`src/rtl/csm_pkg.sv`:
```
// Shared types and default sizes for the CSM two-port shared memory.
package csm_pkg;

  localparam int ADDR_W_DEF       = 3;
  localparam int DATA_W_DEF       = 8;
  localparam int HOLD_TIMEOUT_DEF = 16;

  typedef enum logic [1:0] {
    OP_READ    = 2'd0,
    OP_WRITE   = 2'd1,
    OP_HOLD    = 2'd2,
    OP_RELEASE = 2'd3
  } op_t;

  typedef enum logic [1:0] {
    NONE  = 2'd0,
    OWN_A = 2'd1,
    OWN_B = 2'd2
  } owner_t;

  typedef enum logic {
    ST_IDLE = 1'b0,
    ST_RESP = 1'b1
  } port_state_t;

  typedef struct packed {
    logic [DATA_W_DEF-1:0] rdata;
    logic                  err;
  } resp_t;

endpackage

```
`src/rtl/csm_lock_table.sv`:
```
// Per-address lock ownership with hold timeout and port-A-first arbitration.
module csm_lock_table
  import csm_pkg::*;
#(
  parameter int ADDR_W       = ADDR_W_DEF,
  parameter int HOLD_TIMEOUT = HOLD_TIMEOUT_DEF
) (
  input  logic              clk,
  input  logic              reset,
  input  logic              a_acc,
  input  logic [1:0]        a_op,
  input  logic [ADDR_W-1:0] a_addr,
  input  logic              b_acc,
  input  logic [1:0]        b_op,
  input  logic [ADDR_W-1:0] b_addr,
  output logic              a_grant,
  output logic              a_err,
  output logic              b_grant,
  output logic              b_err
);

  localparam int DEPTH = 2 ** ADDR_W;
  localparam int CNT_W = (HOLD_TIMEOUT > 0) ? $clog2(HOLD_TIMEOUT + 1) : 1;

  owner_t           owner_reg [DEPTH];
  logic [CNT_W-1:0] cnt_reg   [DEPTH];

  op_t    a_op_e, b_op_e;
  owner_t a_own, a_own_next, b_own;
  logic   same_addr;
  logic [DEPTH-1:0] a_sel, b_sel;

  assign a_op_e = op_t'(a_op);
  assign b_op_e = op_t'(b_op);

  // B is judged against the lock state after A's effect on a shared address.
  always_comb begin
    a_own      = owner_reg[a_addr];
    a_err      = a_acc && ((a_own == OWN_B) || ((a_op_e == OP_RELEASE) && (a_own != OWN_A)));
    a_grant    = a_acc && !a_err;
    a_own_next = a_own;
    if (a_grant && (a_op_e == OP_HOLD))    a_own_next = OWN_A;
    if (a_grant && (a_op_e == OP_RELEASE)) a_own_next = NONE;
    same_addr  = a_acc && (a_addr == b_addr);
    b_own      = same_addr ? a_own_next : owner_reg[b_addr];
    b_err      = b_acc && ((b_own == OWN_A) ||
                           ((b_op_e == OP_RELEASE) && (b_own != OWN_B)) ||
                           (same_addr && a_grant && (a_op_e == OP_WRITE) && (b_op_e == OP_WRITE)));
    b_grant    = b_acc && !b_err;
  end

  genvar gi;
  generate
    for (gi = 0; gi < DEPTH; gi++) begin : g_sel
      assign a_sel[gi] = a_grant && (a_addr == ADDR_W'(gi));
      assign b_sel[gi] = b_grant && (b_addr == ADDR_W'(gi));
    end
  endgenerate

  // Expiry first; an accepted HOLD/RELEASE in the same cycle overrides it.
  always_ff @(posedge clk) begin
    if (reset) begin
      for (int i = 0; i < DEPTH; i++) begin
        owner_reg[i] <= NONE;
        cnt_reg[i]   <= '0;
      end
    end else begin
      for (int i = 0; i < DEPTH; i++) begin
        if ((HOLD_TIMEOUT > 0) && (owner_reg[i] != NONE)) begin
          if (cnt_reg[i] <= CNT_W'(1)) begin
            owner_reg[i] <= NONE;
            cnt_reg[i]   <= '0;
          end else begin
            cnt_reg[i] <= cnt_reg[i] - CNT_W'(1);
          end
        end
        if (a_sel[i] && (a_op_e == OP_HOLD)) begin
          owner_reg[i] <= OWN_A;
          cnt_reg[i]   <= CNT_W'(HOLD_TIMEOUT);
        end else if (a_sel[i] && (a_op_e == OP_RELEASE)) begin
          owner_reg[i] <= NONE;
          cnt_reg[i]   <= '0;
        end
        if (b_sel[i] && (b_op_e == OP_HOLD)) begin
          owner_reg[i] <= OWN_B;
          cnt_reg[i]   <= CNT_W'(HOLD_TIMEOUT);
        end else if (b_sel[i] && (b_op_e == OP_RELEASE)) begin
          owner_reg[i] <= NONE;
          cnt_reg[i]   <= '0;
        end
      end
    end
  end

endmodule

```
`src/rtl/csm_shared_mem.sv`:
```
// Two-port shared memory responder: memory array, per-port request FSMs, lock table.
module csm_shared_mem
  import csm_pkg::*;
#(
  parameter int ADDR_W       = ADDR_W_DEF,
  parameter int DATA_W       = DATA_W_DEF,
  parameter int HOLD_TIMEOUT = HOLD_TIMEOUT_DEF
) (
  input  logic              clk,
  input  logic              reset,
  input  logic              a_valid,
  input  logic [1:0]        a_op,
  input  logic [ADDR_W-1:0] a_addr,
  input  logic [DATA_W-1:0] a_wdata,
  output logic              a_ready,
  output logic              a_done,
  output logic [DATA_W-1:0] a_rdata,
  output logic              a_err,
  input  logic              b_valid,
  input  logic [1:0]        b_op,
  input  logic [ADDR_W-1:0] b_addr,
  input  logic [DATA_W-1:0] b_wdata,
  output logic              b_ready,
  output logic              b_done,
  output logic [DATA_W-1:0] b_rdata,
  output logic              b_err
);

  localparam int DEPTH = 2 ** ADDR_W;

  logic [DATA_W-1:0] mem_reg [DEPTH];
  logic [1:0]        valid_in, ready, done, acc, err_in, err_out;
  logic [1:0]        op_in     [2];
  logic [ADDR_W-1:0] addr_in   [2];
  logic [DATA_W-1:0] rdata_out [2];
  logic              a_grant, a_lock_err, b_grant, b_lock_err;

  assign valid_in   = {b_valid, a_valid};
  assign op_in[0]   = a_op;
  assign op_in[1]   = b_op;
  assign addr_in[0] = a_addr;
  assign addr_in[1] = b_addr;
  assign acc        = valid_in & ready;
  assign err_in     = {b_lock_err, a_lock_err};

  csm_lock_table #(
    .ADDR_W      (ADDR_W),
    .HOLD_TIMEOUT(HOLD_TIMEOUT)
  ) u_lock (
    .clk    (clk),
    .reset  (reset),
    .a_acc  (acc[0]),
    .a_op   (a_op),
    .a_addr (a_addr),
    .b_acc  (acc[1]),
    .b_op   (b_op),
    .b_addr (b_addr),
    .a_grant(a_grant),
    .a_err  (a_lock_err),
    .b_grant(b_grant),
    .b_err  (b_lock_err)
  );

  // Same-address double writes never reach here: the lock table rejects B's.
  always_ff @(posedge clk) begin
    if (reset) begin
      for (int i = 0; i < DEPTH; i++) mem_reg[i] <= '0;
    end else begin
      if (a_grant && (op_t'(a_op) == OP_WRITE)) mem_reg[a_addr] <= a_wdata;
      if (b_grant && (op_t'(b_op) == OP_WRITE)) mem_reg[b_addr] <= b_wdata;
    end
  end

  genvar gi;
  generate
    for (gi = 0; gi < 2; gi++) begin : g_port
      port_state_t       state_reg, state_next;
      logic              ready_l, done_l, err_reg;
      logic [DATA_W-1:0] rdata_reg;

      always_ff @(posedge clk) begin
        if (reset) state_reg <= ST_IDLE;
        else       state_reg <= state_next;
      end

      always_comb begin
        state_next = state_reg;
        case (state_reg)
          ST_IDLE: if (acc[gi]) state_next = ST_RESP;
          ST_RESP: state_next = ST_IDLE;
          default: state_next = ST_IDLE;
        endcase
      end

      // A response still pending when reset arrives is suppressed.
      always_comb begin
        ready_l = (state_reg == ST_IDLE);
        done_l  = (state_reg == ST_RESP) && !reset;
      end

      always_ff @(posedge clk) begin
        if (reset) begin
          rdata_reg <= '0;
          err_reg   <= 1'b0;
        end else if (acc[gi]) begin
          err_reg   <= err_in[gi];
          rdata_reg <= (!err_in[gi] && (op_t'(op_in[gi]) == OP_READ)) ? mem_reg[addr_in[gi]] : '0;
        end
      end

      assign ready[gi]     = ready_l;
      assign done[gi]      = done_l;
      assign err_out[gi]   = err_reg;
      assign rdata_out[gi] = rdata_reg;
    end
  endgenerate

  assign a_ready = ready[0];
  assign a_done  = done[0];
  assign a_rdata = rdata_out[0];
  assign a_err   = err_out[0];
  assign b_ready = ready[1];
  assign b_done  = done[1];
  assign b_rdata = rdata_out[1];
  assign b_err   = err_out[1];

endmodule

```
`config.mk`:
```
export PLATFORM = asap7
export DESIGN_NAME = csm_shared_mem
export DESIGN_NICKNAME = d
export VERILOG_FILES = /design/src/rtl/csm_pkg.sv /design/src/rtl/csm_lock_table.sv /design/src/rtl/csm_shared_mem.sv
export SDC_FILE = /design/constraint.sdc
export NUM_CORES = 1
export LEC_CHECK = 0
export BUFFER_PORTS_ARGS = -buffer_cell BUFx3_ASAP7_75t_R
export CORE_ASPECT_RATIO = 1.4
export CORE_MARGIN = 3
export CORE_UTILIZATION = 47
export CORNER = BC
export CTS_BUF_LIST = BUFx8_ASAP7_75t_R BUFx16f_ASAP7_75t_R
export CTS_CLUSTER_DIAMETER = 50
export CTS_CLUSTER_SIZE = 24
export DETAILED_ROUTE_END_ITERATION = 12
export GPL_TIMING_DRIVEN = 0
export PLACE_DENSITY = 0.77
export SKIP_CTS_REPAIR_TIMING = 1
export SLEW_MARGIN = 20
export SYNTH_ARGS = -nofsm -noshare
export SYNTH_HDL_FRONTEND = slang
export SYNTH_HIERARCHICAL = 1
export SYNTH_MINIMUM_KEEP_SIZE = 0
export SYNTH_SLANG_ARGS = --single-unit
```
`constraint.sdc`:
```
# times in ps, capacitances in fF
create_clock -name clk -period 425 [get_ports clk]
set_input_delay 106.25 -clock clk [delete_from_list [all_inputs] [get_ports clk]]
set_output_delay 106.25 -clock clk [all_outputs]
set_load 0.5 [all_outputs]
```
Word-level counts from Yosys, hierarchy flattened
Memory sizes are Yosys's and may differ from the RTL's.
Cells that the tools add are included.
{"block": "word_totals", "output_inout_bits": 22, "ram_bits": 120, "in_bits": 30, "reg_bits": 20, "elab_cells": 514, "memories": 3}
{"name": "mem_reg", "depth": 8, "width": 8, "rd": 2, "rd_ports_with_merged_regs": 0, "wr": 8, "line_no": "csm_shared_mem.sv:31", "text": "logic [DATA_W-1:0] mem_reg [DEPTH];"}
{"name": "u_lock.cnt_reg", "depth": 8, "width": 5, "rd": 8, "rd_ports_with_merged_regs": 0, "wr": 8, "line_no": "csm_lock_table.sv:26", "text": "logic [CNT_W-1:0] cnt_reg [DEPTH];"}
{"name": "u_lock.owner_reg", "depth": 8, "width": 2, "rd": 10, "rd_ports_with_merged_regs": 0, "wr": 8, "line_no": "csm_lock_table.sv:25", "text": "owner_t owner_reg [DEPTH];"}
{"block": "classes", "reduce_logical": 86, "bitwise": 91, "mux": 287, "n_addsub": 8, "eq_ne": 25, "order_cmp": 8}
{"op": "5-bit 2-to-1 mux", "n": 48}
{"op": "1-bit 2-to-1 mux", "n": 188}
{"op": "1-bit bitwise OR", "n": 88}
{"op": "2-bit 2-to-1 mux", "n": 43}
{"op": "1-bit logical AND", "n": 66}
{"op": "5-bit by 1-bit <= comparator with 1-bit output, second input constant", "n": 8}
{"op": "5-bit by 1-bit subtractor with 5-bit output, second input constant", "n": 8}
{"op": "8-bit 2-to-1 mux", "n": 4}
{"op": "3-bit == test, second input constant", "n": 8}
{"op": "2-bit nonzero test", "n": 8}
{"op": "8-bit OR reduction", "n": 2}
{"op": "3-bit by 2-bit == test with 1-bit output, second input constant", "n": 4}
{"op": "2-bit == test, second input constant", "n": 5}
{"op": "2-bit by 1-bit == test with 1-bit output, second input constant", "n": 3}
{"op": "3-bit by 1-bit == test with 1-bit output, second input constant", "n": 2}
{"op": "3-bit logical NOT", "n": 2}
{"op": "3-bit 2-to-1 mux", "n": 2}
{"op": "2-bit logical NOT", "n": 2}
{"op": "1-bit one-hot mux with 2 select lines", "n": 2}
{"op": "3-bit == test", "n": 1}
{"op": "1-bit logical NOT", "n": 3}
{"op": "1-bit logical OR", "n": 3}
{"op": "2-bit bitwise AND", "n": 1}
{"op": "2-bit by 1-bit != test with 1-bit output, second input constant", "n": 1}
{"op": "other kinds (2)", "n": 3}

Longest topological paths before layout
Gate-level depths: netlist (run 1).
An unclocked memory read counts as a cell.
{"block": "logic_depth", "word_depth": 25, "mapped_depth": 16, "ltp_nobuf": 11}

Cells and area by module
The synthesis (run 1) kept the hierarchy.
{"mod": "csm_shared_mem", "area_per_inst_um2": 82.596, "instances": 1, "cells_per_inst": 642}
{"mod": "csm_lock_table", "area_per_inst_um2": 60.040, "instances": 1, "cells_per_inst": 501}

Least setup slack after synthesis (run 1)
OpenSTA, ideal clock, no wires.
{"block": "synth_timing", "path_kind": "input-to-reg", "startpoint": "in a_addr[0]", "endpoint": "mem mem_reg[0][2] (netlist name)", "path_slack_ps": 28.6, "stages": 14, "n_path_buf": 4, "setup_ps": 15.0, "arrival_ps": 381.3, "path_cell_list": "BUFx6f BUFx12f OA211x2 OR3x1 OA211x2 OAI21x1 AND3x4 NAND2x2 INVx2 AND5x2 BUFx6f BUFx6f AO32x1 OA22x2"}
{"element": "start, declared", "line_no": "csm_shared_mem.sv:13", "text": "input logic [ADDR_W-1:0] a_addr,"}
{"element": "end, declared", "line_no": "csm_shared_mem.sv:31"}

==> flow_summary.toml, run 1 <==
[status]
status = "finished, final reports clean"

[synthesis]
avgSynthCellArea_um2 = 0.125
yosys_warnings = 33
synth_commonest_cells = "DFFHQNx1 (140), INVx1 (124), NAND2x1 (111), AND3x1 (77), OA211x2 (74)"
ys_types = 51
yosysMostFrequentCell = "DFFHQNx1"
synthTopCellsByArea = "DFFHQNx1 (29%), NAND2x1 (6.8%), OA211x2 (6.1%), AO32x1 (5.2%), AOI211x1 (4.9%)"
synth_top_area_cell = "DFFHQNx1"
yosys.area.top_type_share_pct = 28.6
synth_async_sr_flop_share_pct = 0
ys_dominant_reg_cell = "DFFHQNx1"
syn-instance-count = 1143
synthesis.area_um2 = 143
seq_area_frac_synth_pct = 28.6
synth_nets = 1173
synth_seq_cells = 140

[cells_and_area]
post-route-cell-area_um2 = 158
drive_gt1_share_pct = 33.4
fill_cells = 1518
largest_register_ffs = 64
utilization_pct = 53.3
stdcell_count = 1373
nNetsFinal = 1240
diodes = 0
area_delta_synth_final_pct = 11.1

[pwr]
power.density_nw_per_um2 = 8720
p_int_mw = 1.01
power.switching_uw = 376
pwr-share-comb_pct = 14.1
leakagePower_nw = 105
netSwitchingFraction_pct = 27.2
clock_power_share_pct = 48.5
power_mw = 1.38
ir_drop_mv = 3.94
seq_power_share_pct = 37.4

[routing]
detail_route.wl_per_cell_um = 2.87
drtAntennaViolNets = 0
num_vias = 11900
drc = 0
drt-total-wl_mm = 3.94
routed_via_density = 8.70
drtIter0Drc = 445
drtPass1Iterations = 6

[global_routing]
grt_use_total_pct = 8.26
use_m3_pct = 18.6
grt_max_degree = 17
grt_pass1_vias = 10600
use_m2_pct = 15.6
grt-busiest-layer = "M3"
grt_pass1_wl_mm = 5.76
gr-total-overflow = 0
use_m4_pct = 2.07

[setup_path]
critPathMaxFanout = 10
path_class = "in -> reg"
end_kind = "flop"
timing.rr.start = "g_port[0].state_reg"
startpoint = "a_addr[1]"
crit_arrival_ps = 433
crit_path_start_kind = "primary input"
cp.required_ps = 473

[cts]
clk_latency_ps = 62
cts_tree = "done"
cts.clk_slew.worst_paths_ps = 10
cts.path.max_buffers = 2
cts_inserted_buffers = 17
htreeDepth = 4
cts-root-buf = "BUFx8"
clock_sink_count = 140

[die]
core_area_um2 = 297
ios = 52
row_count = 75
start_util_pct = 48.0
die_w_um = 20.7
dieArea_um2 = 551
die_h_um = 26.6

[sta]
period_share_pct = 90.5
setup_viol_count_final = 0
rsz0062_at_grt = "no"
skew_ps = 6.27
clock.fmax_ghz = 2.60
slew_viol_final = 0
max_slew_margin_pct = 81.1
hold_violations = 0
worst_hold_slack_ps = 39.9
fin_crit_ps = 385
tightest_slew_ps = 60.6

[placement]
hpwl_mm = 3.00
place.gp.congestion = 0.663
place.port_buffers = 48
place_area_um2 = 151
dpl.cell_count = 1341

[min_path]
hp-start = "u_lock/cnt_reg[0][3]"
hold_path.class = "reg -> reg"

[run]
maxCapViolations = 0
## area by class of cell
cell class	instances	area (um2)	share of cell area, %
Clock inverter	12	1.24	0.782
Inverter	131	5.88	3.71
Tap cell	150	4.37	2.76
Sequential cell	140	40.8	25.8
Clock buffer	20	5.98	3.77
Buffer	79	7.04	4.45
Multi-Input combinational cell	793	88.9	56.1
Timing Repair Buffer	48	4.20	2.65
## per-layer routing
layer	share of wire (%)	wire length, um	vias to the layer above
M1	-	-	4367
M6	0.051	2	6
M7	0.51	20	-
M2	31	1210	6434
M3	54	2110	978
M5	5.4	212	8
M4	9.6	379	154
## power groups by stage
| stage | Combinational, mW | Sequential (mW) | Clock [mW] |
|---|---|---|---|
| 2_1_floorplan | 0.146 | 0.530 | 0 |
| 3_3_place_gp | 0.190 | 0.531 | 0 |
| 3_5_place_dp | 0.191 | 0.531 | 0 |
| 4_1_cts | 0.191 | 0.517 | 0.676 |
| 5_1_grt | 0.199 | 0.517 | 0.692 |
| 6_report | 0.194 | 0.517 | 0.670 |
## logic make-up (layout without fill, tap and decap cells)
group / Yosys count / after routing / share of synthesized area [%]
flops: 140 / 140 / 28.6
buf+inv: 210 / 290 / 9.06
xor+xnor: 12 / 12 / 1.36
compound gates: 375 / 375 / 33.9
simple gates: 406 / 406 / 27.0
## stage by stage
stage | TNS, ps | setup WS (ps)
after floorplan | 0 | 28.6
after detailed placement | -188 | -12.9
after global routing | 0 | 41.3
after CTS | 0 | 49.7
after global placement | -211 | -11.6
final | 0 | 40.4
## worst max-delay path, stage by stage
cell and delay (ps):
BUFx3 14, BUFx3 21, OA211x2 33, OR3x1 27, OA211x2 36, OAI21x1 23
AND3x4 26, NAND2x2 10, INVx2 15, AND5x2 35, BUFx6f 19, BUFx6f 18
AND3x1 18, AO221x2 16
## worst paths after layout
path | endpoint | slack [ps] | cells after the start
setup / recovery | mem_reg[2][0] | 40 | 14
hold / removal | u_lock/cnt_reg[0][3] | 40 | 1
setup reg to reg | mem_reg[2][0] | 63 | 13
hold reg to reg | u_lock/cnt_reg[0][3] | 40 | 1
## placed cells by master (no fill, tap or decap), types with 8 or more instances in the layout
cell	count
BUFx6f	11
BUFx2	51
OR4x1	8
OA211x2	74
NOR2x1	52
INVx2	9
OAI21x1	12
OR2x2	9
AO32x1	63
AND3x1	77
OA21x2	28
BUFx3	62
DFFHQNx1	140
AND2x2	45
AO21x1	39
NAND2x1	111
XNOR2x2	10
AND4x1	17
AOI22x1	9
AOI211x1	40
INVx1	125
OR3x1	49
OA22x2	42
BUFx16f	17
AO221x1	33
Power figures use the tool's default switching activity.
==> run 2: changes to the inputs <==
--- a/config.mk
+++ b/config.mk
@@ -15,7 +15,7 @@
 export CTS_CLUSTER_SIZE = 24
 export DETAILED_ROUTE_END_ITERATION = 12
 export GPL_TIMING_DRIVEN = 0
-export PLACE_DENSITY = 0.77
+export PLACE_DENSITY = 0.79
 export SKIP_CTS_REPAIR_TIMING = 1
 export SLEW_MARGIN = 20
 export SYNTH_ARGS = -nofsm -noshare
==> constraint.sdc (replaced) <==
# times in ps, capacitances in fF
create_clock -name clk -period 310 [get_ports clk]
set_input_delay 77.5 -clock clk [delete_from_list [all_inputs] [get_ports clk]]
set_output_delay 77.5 -clock clk [all_outputs]
set_load 0.5 [all_outputs]
==> flow_summary.toml, run 2 (synthesis results as in run 1) <==
[status]
status = "finished, violations left"
violations = "negative setup slack"

[cts]
clk_latency_ps = 65
htreeDepth = 4
cts.clk_slew.worst_paths_ps = 10
cts.path.max_buffers = 2
cts_inserted_buffers = 17
cts-root-buf = "BUFx8"
clock_sink_count = 140
cts_tree = "done"

[cells_and_area]
drive_gt1_share_pct = 37.0
post-route-cell-area_um2 = 163
most-common-layout-cells = "DFFHQNx1 (135), INVx1 (121), NAND2x1 (107)"
fill_cells = 1467
layout_commonest_cell = "DFFHQNx1"
largest_register_ffs = 64
stdcell_count = 1415
area_delta_synth_final_pct = 14.5
diodes = 0
nNetsFinal = 1282

[setup_path]
crit_arrival_ps = 376
cpPeakStageDelay_ps = 48
crit_path_start_kind = "flop"
cp.required_ps = 359
cp_slowest_cell = "DFFHQNx1"
critPathMaxFanout = 6
crit_chain = "NAND2x1 -> OA211x2 -> OR3x1 -> OA211x2 -> OAI21x1 -> AND3x4 -> NAND2x2 -> INVx3 -> AND5x2 -> BUFx6f -> BUFx4f -> AO32x1 -> OA22x2"
crit_top_cell = "OA211x2"
path_buf_inv = 3
end_kind = "flop"
cp_top_family = "compound AO/OA/AOI/OAI gates"
path_class = "reg -> reg"

[placement]
dpl.cell_count = 1341
place_area_um2 = 152
place.port_buffers = 48
post-place-ws_ps = -89.1
hpwl_mm = 3.01
place.gp.congestion = 0.667

[pwr]
leakagePower_nw = 111
power_mw = 1.94
power.density_nw_per_um2 = 11900
ir_drop_mv = 6.26

[die]
start_util_pct = 48.0
row_count = 75
core_area_um2 = 297
ios = 52
die_h_um = 26.6
dieArea_um2 = 551
die_w_um = 20.7

[sta]
timing.final.ws_setup_ps = -16.5
setup_viol_count_final = 65
fin_crit_ps = 327
rsz0062_at_grt = "yes"
clock.fmax_ghz = 3.06
hold_violations = 0
slew_viol_final = 0
period_share_pct = 105
skew_ps = 11.3
tightest_slew_ps = 69.0
max_slew_margin_pct = 78.4

[routing]
drc = 0
detail_route.wl_per_cell_um = 2.81
routed_via_density = 8.61
drtPass1Iterations = 5
drtAntennaViolNets = 0
drt-total-wl_mm = 3.97
num_vias = 12200
drtIter0Drc = 502

[min_path]
hold_path.class = "reg -> reg"

[global_routing]
gr-total-overflow = 0
grt_max_degree = 17
grt_pass1_vias = 10500
grt_pass1_wl_mm = 5.76
grt_use_total_pct = 8.22

[run]
maxCapViolations = 0
run 2: changes by cell type in the layout (fill, tap and decap cells not counted), sizes merged:
cell and change:
BUF +46, INV -3, CKINVDC -1
run 2: metal layers:
| layer | vias to the layer above | wire length, um | GRT usage, % |
|---|---|---|---|
| M1 | 4452 | - | - |
| M4 | 156 | 444 | 2.82 |
| M7 | - | 0 | 0 |
| M5 | 5 | 199 | 3.08 |
| M3 | 993 | 2160 | 18.7 |
| M6 | 0 | 0 | 0 |
| M2 | 6582 | 1170 | 14.9 |
run 2: through the flow:
step                      utilization (%)  hold WS (ps)  TNS (ps)
after floorplan                         -          37.2     -2867
after global placement               51.1          38.8     -7282
after detailed placement             51.1          38.6     -7306
after CTS                            53.5          37.8     -2760
after global routing                 54.9          37.9      -906
final                                54.9          39.4      -712
run 2: final cells by class:
class,count,area [um2],share of cell area (%)
sequential,140,40.9,25.0
timing repair buffer,90,8.00,4.90
tap,150,4.37,2.68
buffer,79,7.63,4.67
multi-input combinational,793,89.2,54.6
inverter,131,5.96,3.65
clock inverter,8,0.671,0.411
clock buffer,24,6.53,4.00
run 2: power breakdown:
part,switching (mW),internal (mW)
Clock,0.331,0.609
Sequential,0.00953,0.700
Combinational,0.165,0.121
run 2: final timing paths:
| check | cells past startpoint | startpoint | endpoint | slack [ps] |
|---|---|---|---|---|
| setup / recovery | 13 | u_lock/owner_reg[3][0] | mem_reg[0][4] | -17 |
| hold / removal | 1 | u_lock/cnt_reg[0][3] | u_lock/cnt_reg[0][3] | 39 |
| setup reg to reg | 13 | u_lock/owner_reg[3][0] | mem_reg[0][4] | -17 |
| hold reg to reg | 1 | u_lock/cnt_reg[0][3] | u_lock/cnt_reg[0][3] | 39 |
